===== src/rtl/if_id_redirect_unit_pkg.sv =====
// if_id_redirect_unit_pkg: shared widths, jump opcodes and IF/ID state encodings
package if_id_redirect_unit_pkg;
    localparam int INSTR_WIDTH = 32;
    localparam int ADDR_WIDTH = 32;
    localparam int CNT_WIDTH = 16;
    localparam int OPC_HI = 31;
    localparam int OPC_LO = 26;
    localparam logic [5:0] OPC_J = 6'h02;
    localparam logic [5:0] OPC_JAL = 6'h03;
    typedef enum logic [1:0] {S_RUN = 2'd0, S_STALL = 2'd1, S_BUBBLE = 2'd2} state_t;
    function automatic logic is_jump_opc(input logic [5:0] opc);
        return opc == OPC_J || opc == OPC_JAL;
    endfunction
endpackage


===== src/rtl/if_id_redirect_unit_jump_decode.sv =====
// jump_decode: recognises J/JAL in ID and forms the pseudo-direct jump target
module jump_decode
    import if_id_redirect_unit_pkg::*;
#(
    parameter int INSTR_W = INSTR_WIDTH,
    parameter int ADDR_W = ADDR_WIDTH
) (
    input  logic [INSTR_W-1:0] instr,
    input  logic [ADDR_W-29:0] pc_hi,
    output logic               is_jump,
    output logic [ADDR_W-1:0]  target
);
    assign is_jump = is_jump_opc(instr[OPC_HI:OPC_LO]);
    assign target = {pc_hi, instr[25:0], 2'b00};
endmodule


===== src/rtl/if_id_redirect_unit.sv =====
// if_id_redirect_unit: IF/ID register plus redirect steering (EX flush, ID jump, stall re-fetch) back to fetch
module if_id_redirect_unit
    import if_id_redirect_unit_pkg::*;
#(
    parameter int INSTR_W = INSTR_WIDTH,
    parameter int ADDR_W = ADDR_WIDTH,
    parameter int CNT_W = CNT_WIDTH
) (
    input  logic               clk_87,
    input  logic               rst_87,
    input  logic [INSTR_W-1:0] instr_87,
    input  logic [ADDR_W-1:0]  pc_87,
    output logic [ADDR_W-1:0]  npc_87,
    output logic               sel_87,
    input  logic               stall_87,
    input  logic               ex_redir_87,
    input  logic [ADDR_W-1:0]  ex_target_87,
    output logic [INSTR_W-1:0] id_instr_87,
    output logic [ADDR_W-1:0]  id_pc_87,
    output logic [ADDR_W-1:0]  id_pc4_87,
    output logic               id_valid_87,
    output logic [CNT_W-1:0]   squash_cnt_87
);
    state_t state, state_n;
    logic is_jump, jump_id, capture;
    logic [ADDR_W-1:0] jtarget;

    assign id_pc4_87 = id_pc_87 + ADDR_W'(4);
    // S_STALL only ever holds a real instruction; a stalled bubble stays S_BUBBLE
    assign id_valid_87 = state != S_BUBBLE;

    jump_decode #(.INSTR_W(INSTR_W), .ADDR_W(ADDR_W)) u_jump_decode (
        .instr(id_instr_87),
        .pc_hi(id_pc4_87[ADDR_W-1:28]),
        .is_jump(is_jump),
        .target(jtarget)
    );

    assign jump_id = id_valid_87 & ~stall_87 & is_jump;
    assign capture = ~ex_redir_87 & ~stall_87 & ~jump_id;

    always_ff @(posedge clk_87 or negedge rst_87) begin
        if (!rst_87) state <= S_BUBBLE;
        else state <= state_n;
    end

    always_comb begin
        state_n = ex_redir_87 ? S_BUBBLE :
                  stall_87 ? (state == S_BUBBLE ? S_BUBBLE : S_STALL) :
                  jump_id ? S_BUBBLE : S_RUN;
        sel_87 = rst_87 & (ex_redir_87 | stall_87 | jump_id);
        npc_87 = !rst_87 ? '0 :
                 ex_redir_87 ? ex_target_87 :
                 stall_87 ? pc_87 :
                 jump_id ? jtarget : '0;
    end

    always_ff @(posedge clk_87 or negedge rst_87) begin
        if (!rst_87) begin
            id_instr_87 <= '0;
            id_pc_87 <= '0;
            squash_cnt_87 <= '0;
        end else begin
            if ((ex_redir_87 | jump_id) && squash_cnt_87 != '1) squash_cnt_87 <= squash_cnt_87 + CNT_W'(1);
            if (capture) begin
                id_instr_87 <= instr_87;
                id_pc_87 <= pc_87;
            end
        end
    end
endmodule


===== config.mk =====
export PLATFORM = ihp-sg13g2
export DESIGN_NAME = if_id_redirect_unit
export DESIGN_NICKNAME = d
export VERILOG_FILES = /design/src/rtl/if_id_redirect_unit_pkg.sv /design/src/rtl/if_id_redirect_unit_jump_decode.sv /design/src/rtl/if_id_redirect_unit.sv
export SDC_FILE = /design/constraint.sdc
export NUM_CORES = 1
export LEC_CHECK = 0
export BUFFER_PORTS_ARGS = -buffer_cell sg13g2_buf_2
export CAP_MARGIN = 20
export CORE_MARGIN = 24
export CORE_UTILIZATION = 52
export DETAILED_ROUTE_END_ITERATION = 12
export PLACE_DENSITY = 0.86
export SKIP_LAST_GASP = 1
export SYNTH_ARGS = -nofsm -noshare
export SYNTH_HDL_FRONTEND = slang
export SYNTH_HIERARCHICAL = 1
export SYNTH_SLANG_ARGS = --single-unit

===== constraint.sdc =====
create_clock -name clk_87 -period 3.3 [get_ports clk_87]
set_input_delay 0.33 -clock clk_87 [delete_from_list [all_inputs] [get_ports clk_87]]
set_output_delay 0.33 -clock clk_87 [all_outputs]
set_load 0.03 [all_outputs]

# Yosys cells after proc, flatten, opt, wreduce, memory -nomap -nowiden

Cells that the tools add are included.
Widths: inputs -> output; s select.

Word-level logic and storage cells: 32
Input port bits: 100
Register bits: 82

Bitwise operators: 11
Add/subtract/negate cells: 2
Mux-type cells: 8
Equal/unequal tests: 5
Reductions and logical operators: 2

Operators with widths:

| operator              | count |
|---|---|
| $mux 32               | 4 |
| $add 32x3->32 const B | 1 |
| $add 16x1->16 const B | 1 |
| $ne 16x16->1 const B  | 1 |
| $eq 6x2->1 const B    | 2 |
| $mux 2                | 4 |
| $and 1x1->1           | 5 |
| $not 1->1             | 3 |
| $or 1x1->1            | 3 |
| $eq 2x2->1 const B    | 1 |
| $ne 2x2->1 const B    | 1 |
| $logic_and 1x1->1     | 1 |
| $logic_or 1x1->1      | 1 |

# Depth between registers and ports, before layout

Gate-level depths: netlist of run 1.

Depth after elaboration: 7
Depth in mapped cells: 10
Mapped depth without buffers: 6

# Modules after synthesis

Netlist of run 1, hierarchy kept.

By module, submodules not included:

| module              | sequential area each (um^2) | cells each | area each (um^2) | times used |
|---|---|---|---|---|
| if_id_redirect_unit | 4017.1                      | 436        | 8208.9           | 1 |
| jump_decode         | 0.0                         | 35         | 270.3            | 1 |

# Worst setup path before layout of run 1

Ideal clock, no wire load.

Path kind: register to output
From: reg id_pc_87[2]
To: out npc_87[31]
Path slack: 1248 ps
Required time: 2970 ps
Buffers on the path: 4
Data arrival time: 1722 ps
Stages on the path, launching flop included: 11
Path through: dfrbpq_1 -> buf_8 -> nand4_1 -> buf_4 -> or4_2 -> buf_4 -> nor3_1 -> xor2_1 -> buf_1 -> nand2_1 -> a21oi_1

Word-level cells in the longest chain between the ends: 5

RTL lines:

| item                    | line                      | source |
|---|---|---|
| start, declared         | if_id_redirect_unit.sv:19 | `output logic [ADDR_W-1:0] id_pc_87,` |
| start signal, assigned  | if_id_redirect_unit.sv:67 | `id_pc_87 <= pc_87;` |
| $add 32x3->32           | if_id_redirect_unit.sv:28 | `assign id_pc4_87 = id_pc_87 + ADDR_W'(4);` |
| named net id_pc4_87[31] | if_id_redirect_unit.sv:20 | `output logic [ADDR_W-1:0] id_pc4_87,` |
| $mux 32                 | if_id_redirect_unit.sv:55 | `jump_id ? jtarget : '0;` |
| $mux 32                 | if_id_redirect_unit.sv:54 | `stall_87 ? pc_87 :` |
| $mux 32                 | if_id_redirect_unit.sv:53 | `ex_redir_87 ? ex_target_87 :` |
| $mux 32                 | if_id_redirect_unit.sv:52 | `npc_87 = !rst_87 ? '0 :` |
| end, declared           | if_id_redirect_unit.sv:13 | `output logic [ADDR_W-1:0] npc_87,` |

The timed path passes the listed nets, and every way through them passes these cells.

# Worst setup path in the final report of run 1

From: reg id_pc_87[4]
To: out npc_87[31]

Word-level cells in the longest chain between the ends: 5

RTL lines:

| item          | line |
|---|---|
| $add 32x3->32 | if_id_redirect_unit.sv:28 |
| $mux 32       | if_id_redirect_unit.sv:55 |
| $mux 32       | if_id_redirect_unit.sv:54 |
| $mux 32       | if_id_redirect_unit.sv:53 |
| $mux 32       | if_id_redirect_unit.sv:52 |

Every way passes these cells.

==> flow_summary.yaml, run 1 <==
outcome:
  status: "complete, but fails checks"
  violations: "max-fanout violations"
floorplanning:
  dieHeight_um: 175.7
  die_w_um: 175.7
  dieArea_um2: 30870
  nWellTaps: 0
  pin_count: 246
  fp-row-count: 33
  initial_utilization_pct: 53.25
  core_region_area_um2: 15930
global_routing:
  grt_overflow_total: 0
  grt_pass1_wl_um: 34960
  antenna_found_initial: 0
  grt_pass1_vias: 4553
  track_usage_pct: 10.16
  grt_max_degree: 17
pwr:
  seq_power_share_pct: 54.2
  p_sw_share_pct: 27.83
  p_leak_nw: 394.1
  totalPowerFinal_mw: 3.062
  power.share.clock_pct: 21.5
  comb_power_share_pct: 24.3
  p_sw_mw: 0.8521
  internal_power_mw: 2.209
  max-vdd-ir-drop_mv: 3.683
  power_density_nw_per_um2: 282.9
worst_setup_path:
  slowest_delay_ns: 0.42
  crit_required_ns: 2.97
  start_kind: "register"
  critPathKind: "reg -> out"
  worstReg2RegEnd: "id_pc_87[11]$_DFFE_PN0P_"
  cp_cell_sequence: "nand4_1 -> or4_2 -> nor3_1 -> xor2_1 -> nand2_1 -> a21oi_1 -> buf_2"
  reg2reg_depth: 9
  cp-endpoint: "npc_87[31]"
  r2r_slack_ns: 1.47
  cp_slowest_cell: "or4_2"
  worstPathArrival_ns: 2.01
  endpoint_kind: "output port"
  crit_fanout: 7
  rr_startpoint: "id_instr_87[28]$_DFFE_PN0P_"
  startpoint: "id_pc_87[4]$_DFFE_PN0P_"
place:
  routabilityCongestion: 0.6080
  portBuffers: 245
  hpwl_um: 19920
timing:
  finalCritPeriodShare_pct: 70.95
  drv_fanout: 1
  finalSetupViolCount: 0
  hold_viol: 0
  tightest_slew_ns: 0.5182
  fin_skew_ns: 0.003402
  finalSetupTns_ns: 0
  finalMaxSlewViolations: 0
  max-slew-margin-rel_pct: 79.33
  holdWs_ns: 0.1875
  max_freq_mhz: 427.1
  finalCriticalPeriod_ns: 2.342
  rsz0062_at_grt: "no"
logic_synthesis:
  synth_top_area_share_pct: 47.38
  ys_seq_elements: 82
  yosysSeqAreaShare_pct: 47.38
  yosysTopAreaCell: "dfrbpq_1"
  syn_area_um2: 8481
  synth_cell_types: 31
  yosys-top-cells-area: "dfrbpq_1, mux2_1, buf_1, a22oi_1, nand2_1"
  synth_area_per_cell_um2: 18.01
  yosysWarningCount: 4
  synth_cells: 471
cts:
  postCtsSetupRepairBufs: 0
  cts_resized: 0
  cts_hold_buffers: 0
  cts_buffer_depth: 2
  cts_tree: "built"
  path_clk_slew_ns: 0.04
  cts_root_buf: "buf_4"
  h-tree-depth: 4
  numCtsBuffers: 17
  clock-sinks: 82
  clock_latency_ns: 0.33
drt:
  drt_iter0_drc: 243
  avgViaCountPerCell: 6.169
  drc: 0
  vias: 4454
  drtPass1Iterations: 4
  post_drt_wl_per_cell_um: 33.00
  ant_nets: 0
  wl_um: 23820
final_layout:
  fillers: 769
  layout-drive-gt1-share_pct: 37.40
  layout.nets: 810
  synthToLayoutAreaGrowth_pct: 27.62
  fin_util_pct: 67.95
  n_antenna_cell: 0
hold_path:
  min_path_type: "in -> reg"
job:
  cap_violations: 0
## sequential cells by signal, summed over array words and instances, names as in the netlist
register       flops
id_instr_87       32
id_pc_87          32
squash_cnt_87     16
state              2
## cells by family (layout without fill, tap and decap cells)
logic type / count (synthesis) / count (layout) / synth area share [%]
AOI/OAI and AO/OA: 78 / 78 / 9.207
xor gates and xnor gates: 35 / 35 / 5.991
buffers and inverters: 81 / 331 / 8.688
DFF: 82 / 82 / 47.38
muxes: 70 / 70 / 15.00
other: 1 / 2 / 0.08559
and+or+nand+nor: 124 / 124 / 13.65
## power groups by stage
| stage | combinational (mW) | clock (mW) | sequential, mW |
|---|---|---|---|
| finish | 0.744 | 0.658 | 1.66 |
| global route | 0.790 | 0.704 | 1.68 |
| CTS | 0.751 | 0.665 | 1.66 |
| detailed placement | 0.749 | 0 | 1.67 |
| global placement | 0.739 | 0 | 1.66 |
| floorplan | 0.329 | 0 | 1.79 |
## cell usage in the layout (no fill, tap or decap), drive strengths merged
cell,instances
a221oi,1
mux2,70
a21oi,36
o21ai,5
a22oi,34
and4,5
and3,6
dfrbpq,82
nand4,17
nand2,48
a21o,2
nor4,2
xor2,11
nor3,8
tielo,2
inv,25
nor2b,2
buf,306
or4,1
nand2b,1
xnor2,24
nor2,6
nand3,15
and2,13
## synthesized netlist by cell type
master / n
dfrbpq_1: 82
xnor2_1: 24
buf_2: 8
inv_1: 10
buf_8: 8
and4_1: 5
buf_4: 3
mux2_1: 69
nand4_1: 17
nand2_1: 48
a22oi_1: 34
nor2_1: 5
nor2b_1: 2
nand2b_1: 1
nor3_1: 6
a21o_1: 2
tielo: 1
nor2_2: 1
nor3_2: 2
a221oi_1: 1
or4_2: 1
nand3_1: 15
xor2_1: 11
inv_2: 1
nor4_2: 2
mux2_2: 1
buf_1: 51
o21ai_1: 5
a21oi_1: 36
and3_1: 6
and2_1: 13
## cell type report
type | instances | area, um^2 | area share, %
Sequential cell | 82 | 4017 | 37.12
Multi-Input combinational cell | 307 | 3720 | 34.37
Timing Repair Buffer | 289 | 2542 | 23.49
Clock buffer | 17 | 391.9 | 3.621
Clock inverter | 14 | 76.20 | 0.7041
Inverter | 11 | 61.69 | 0.5700
Tie cell | 2 | 14.52 | 0.1341
## per-stage QoR
step	worst slack [ns]	cell area, um^2	instances
after floorplan	1.248	8488	472
after global placement	1.444	10350	691
after detailed placement	1.329	10350	691
after CTS	0.9669	10820	722
after global routing	0.7861	10820	722
final	0.9585	10820	722
## worst min-delay path by stage
stage | slack, ns | from | to | depth (start not counted)
6_report | 0.19 | instr_87[15] | id_instr_87[15]$_DFFE_PN0P_ | 2
5_1_grt | 0.16 | instr_87[10] | id_instr_87[10]$_DFFE_PN0P_ | 2
3_3_place_gp | 0.29 | squash_cnt_87[14]$_DFFE_PN0P_ | squash_cnt_87[14]$_DFFE_PN0P_ | 1
2_1_floorplan | 0.32 | state[1]$_DFF_PN1_ | state[1]$_DFF_PN1_ | 2
3_5_place_dp | 0.30 | squash_cnt_87[14]$_DFFE_PN0P_ | squash_cnt_87[14]$_DFFE_PN0P_ | 1
4_1_cts | 0.17 | stall_87 | state[1]$_DFF_PN1_ | 2
## routing by layer
metal,GRT usage (%),vias to the layer above,wire [um]
Metal5,0,-,0
Metal4,0.2044,0,1009
Metal3,15.53,156,10130
Metal2,26.13,2124,12680
Metal1,-,2174,-
## worst max-delay path: cells and delay by family, from the launching register on
| kind | cells | cell delay [ns] |
|---|---|---|
| compound gates | 1 | 0.10 |
| xor+xnor | 1 | 0.17 |
| buf+inv | 1 | 0.14 |
| flops | 1 | 0.24 |
| simple gates | 4 | 1.04 |
Note: power is estimated with default switching activity, not from simulation.
==> inputs of run 2 (changes only) <==
CORE_UTILIZATION = 44   (was 52)
PLACE_DENSITY = 0.77   (was 0.86)
clock period = 2.1 ns   (was 3.3 ns; I/O delays follow)
==> run 2 against run 1 <==
The flow still finishes with violations (max-fanout violations). Combinational power grew 57%. Power grew 79%. Count of clock-buffer cells in the layout is the same. Critical path type unchanged. Critical endpoint unchanged. Largest cell class unchanged. Largest power group unchanged. Highest routed layer unchanged.
==> flow_summary.yaml, run 2 (same netlist as run 1, synthesis figures left out) <==
outcome:
  status: "complete, but fails checks"
  violations: "max-fanout violations"
drt:
  metal2Wirelength_um: 13390
  drt_iter0_drc: 281
  drtPass1Iterations: 4
  avgViaCountPerCell: 5.913
  wl_metal4_um: 769
  drc: 0
  ant_nets: 0
  wl_metal3_um: 10100
  post_drt_wl_per_cell_um: 33.01
  vias: 4346
  wl_um: 24260
floorplanning:
  initial_utilization_pct: 44.93
  pin_count: 246
  core_region_area_um2: 18880
  fp-row-count: 36
  die_w_um: 186.8
  dieHeight_um: 186.8
  dieArea_um2: 34910
  nWellTaps: 0
cts:
  clock-sinks: 82
  numCtsBuffers: 17
  cts_tree: "built"
  h-tree-depth: 4
  cts_hold_buffers: 0
  cts_buffer_depth: 2
  clock_latency_ns: 0.30
  path_clk_slew_ns: 0.03
  cts_root_buf: "buf_8"
place:
  hpwl_um: 20400
  dp_cells: 699
  portBuffers: 245
  dpl_cell_area_um2: 10420
  routabilityCongestion: 0.6021
timing:
  finalCriticalPeriod_ns: 1.986
  tightest_slew_ns: 0.4837
  drv_fanout: 1
  max-slew-margin-rel_pct: 80.71
  hold_viol: 0
  finalMaxSlewViolations: 0
  rsz0062_at_grt: "yes"
  finalSetupTns_ns: 0
  finalSetupViolCount: 0
  finalCritPeriodShare_pct: 94.56
  fin_skew_ns: 0.009103
  max_freq_mhz: 503.6
pwr:
  power_density_nw_per_um2: 484.6
  max-vdd-ir-drop_mv: 3.837
  totalPowerFinal_mw: 5.469
  p_leak_nw: 561.9
worst_setup_path:
  crit_top_cell: "buf_2"
  reg2reg_depth: 8
  r2r_slack_ns: 0.49
  endpoint_kind: "output port"
  slowest_delay_ns: 0.33
  cp_cell_sequence: "nand4_1 -> buf_2 -> or4_2 -> nor3_1 -> xor2_1 -> nand2_1 -> a21oi_1 -> buf_2"
  critPathKind: "reg -> out"
  crit_fanout: 7
  worstReg2RegEnd: "id_pc_87[2]$_DFFE_PN0P_"
  crit_required_ns: 1.89
  rr_startpoint: "id_instr_87[28]$_DFFE_PN0P_"
  cp_slowest_cell: "or4_2"
  worstPathArrival_ns: 1.78
  start_kind: "register"
hold_path:
  min_path_type: "in -> reg"
  worstHoldStart: "stall_87"
  whs_path_depth: 2
  min_to: "state[1]$_DFF_PN1_"
global_routing:
  antenna_found_initial: 0
  grt_pass1_wl_um: 34530
  grt_overflow_total: 0
  grt_max_degree: 17
  track_usage_pct: 9.095
  grt_pass1_vias: 4477
final_layout:
  stdcell_count: 735
  synthToLayoutAreaGrowth_pct: 33.08
  multi_input_area_um2: 3720
  layout_common_cells: "buf_2, dfrbpq_1, mux2_1"
  layout-drive-gt1-share_pct: 37.69
  fin_area_um2: 11290
  mostFrequentLayoutCell: "buf_2"
  fillers: 975
  reg_top3: "id_instr_87 x32, id_pc_87 x32, squash_cnt_87 x16"
  n_antenna_cell: 0
  seqCellArea_um2: 4017
  layout.nets: 823
job:
  cap_violations: 0
==> run 2: routing by layer <==
metal	global-route usage [%]	part of all wire, %	vias to the layer above
Metal1	-	-	2204
Metal2	23.91	55	2032
Metal3	13.57	42	110
Metal4	0.09119	3.2	0
Metal5	0	0	-
==> run 2: final cells by class <==
cell class,instances,share of cell area [%]
Clock buffer,17,6.640
Tie cell,2,0.1286
Inverter,11,0.5466
Multi-Input combinational cell,307,32.96
Timing Repair Buffer,302,23.46
Sequential cell,82,35.59
Clock inverter,14,0.6752
==> run 2: worst max-delay path: cells and delay by family, from the launching register on <==
family,cells,cell delay (ns)
AND/OR/NAND/NOR,4,0.72
flip-flops,1,0.25
buffers and inverters,2,0.25
XOR/XNOR,1,0.17
AO/OA/AOI/OAI,1,0.08
==> run 2: metrics by stage <==
stage               worst slack [ns]  util (%)  hold slack [ns]
floorplan                     0.1680         -           0.2837
global placement              0.4912     55.20           0.2842
detailed placement            0.3276     55.20           0.2866
CTS                          0.04081     59.58          0.06559
global route                -0.02707     59.78          0.05836
finish                        0.1143     59.78          0.08684
==> run 2: what timing repair did <==
action | in CTS | in global routing
hold endpoints to repair | 0 | 0
setup buffers | 0 | 5
gates resized for setup | 1 | 1
pin swaps | 0 | 1
setup endpoints to repair | 1 | 18
==> run 2: worst max path at each step <==
| stage | from | end | slack, ns | depth (start not counted) |
|---|---|---|---|---|
| 2_1_floorplan | id_pc_87[2]$_DFFE_PN0P_ | npc_87[31] | 0.17 | 10 |
| 3_3_place_gp | id_pc_87[2]$_DFFE_PN0P_ | id_pc4_87[22] | 0.49 | 7 |
| 3_5_place_dp | id_pc_87[2]$_DFFE_PN0P_ | id_pc4_87[24] | 0.33 | 7 |
| 4_1_cts | id_pc_87[2]$_DFFE_PN0P_ | id_pc4_87[24] | 0.04 | 7 |
| 5_1_grt | id_pc_87[3]$_DFFE_PN0P_ | npc_87[28] | -0.03 | 8 |
| 6_report | id_pc_87[2]$_DFFE_PN0P_ | npc_87[31] | 0.11 | 8 |
==> run 2: report_power, final <==
part / internal [mW] / switching [mW]
Sequential: 2.42 / 0.197
Clock: 1.16 / 0.522
Combinational: 0.469 / 0.705
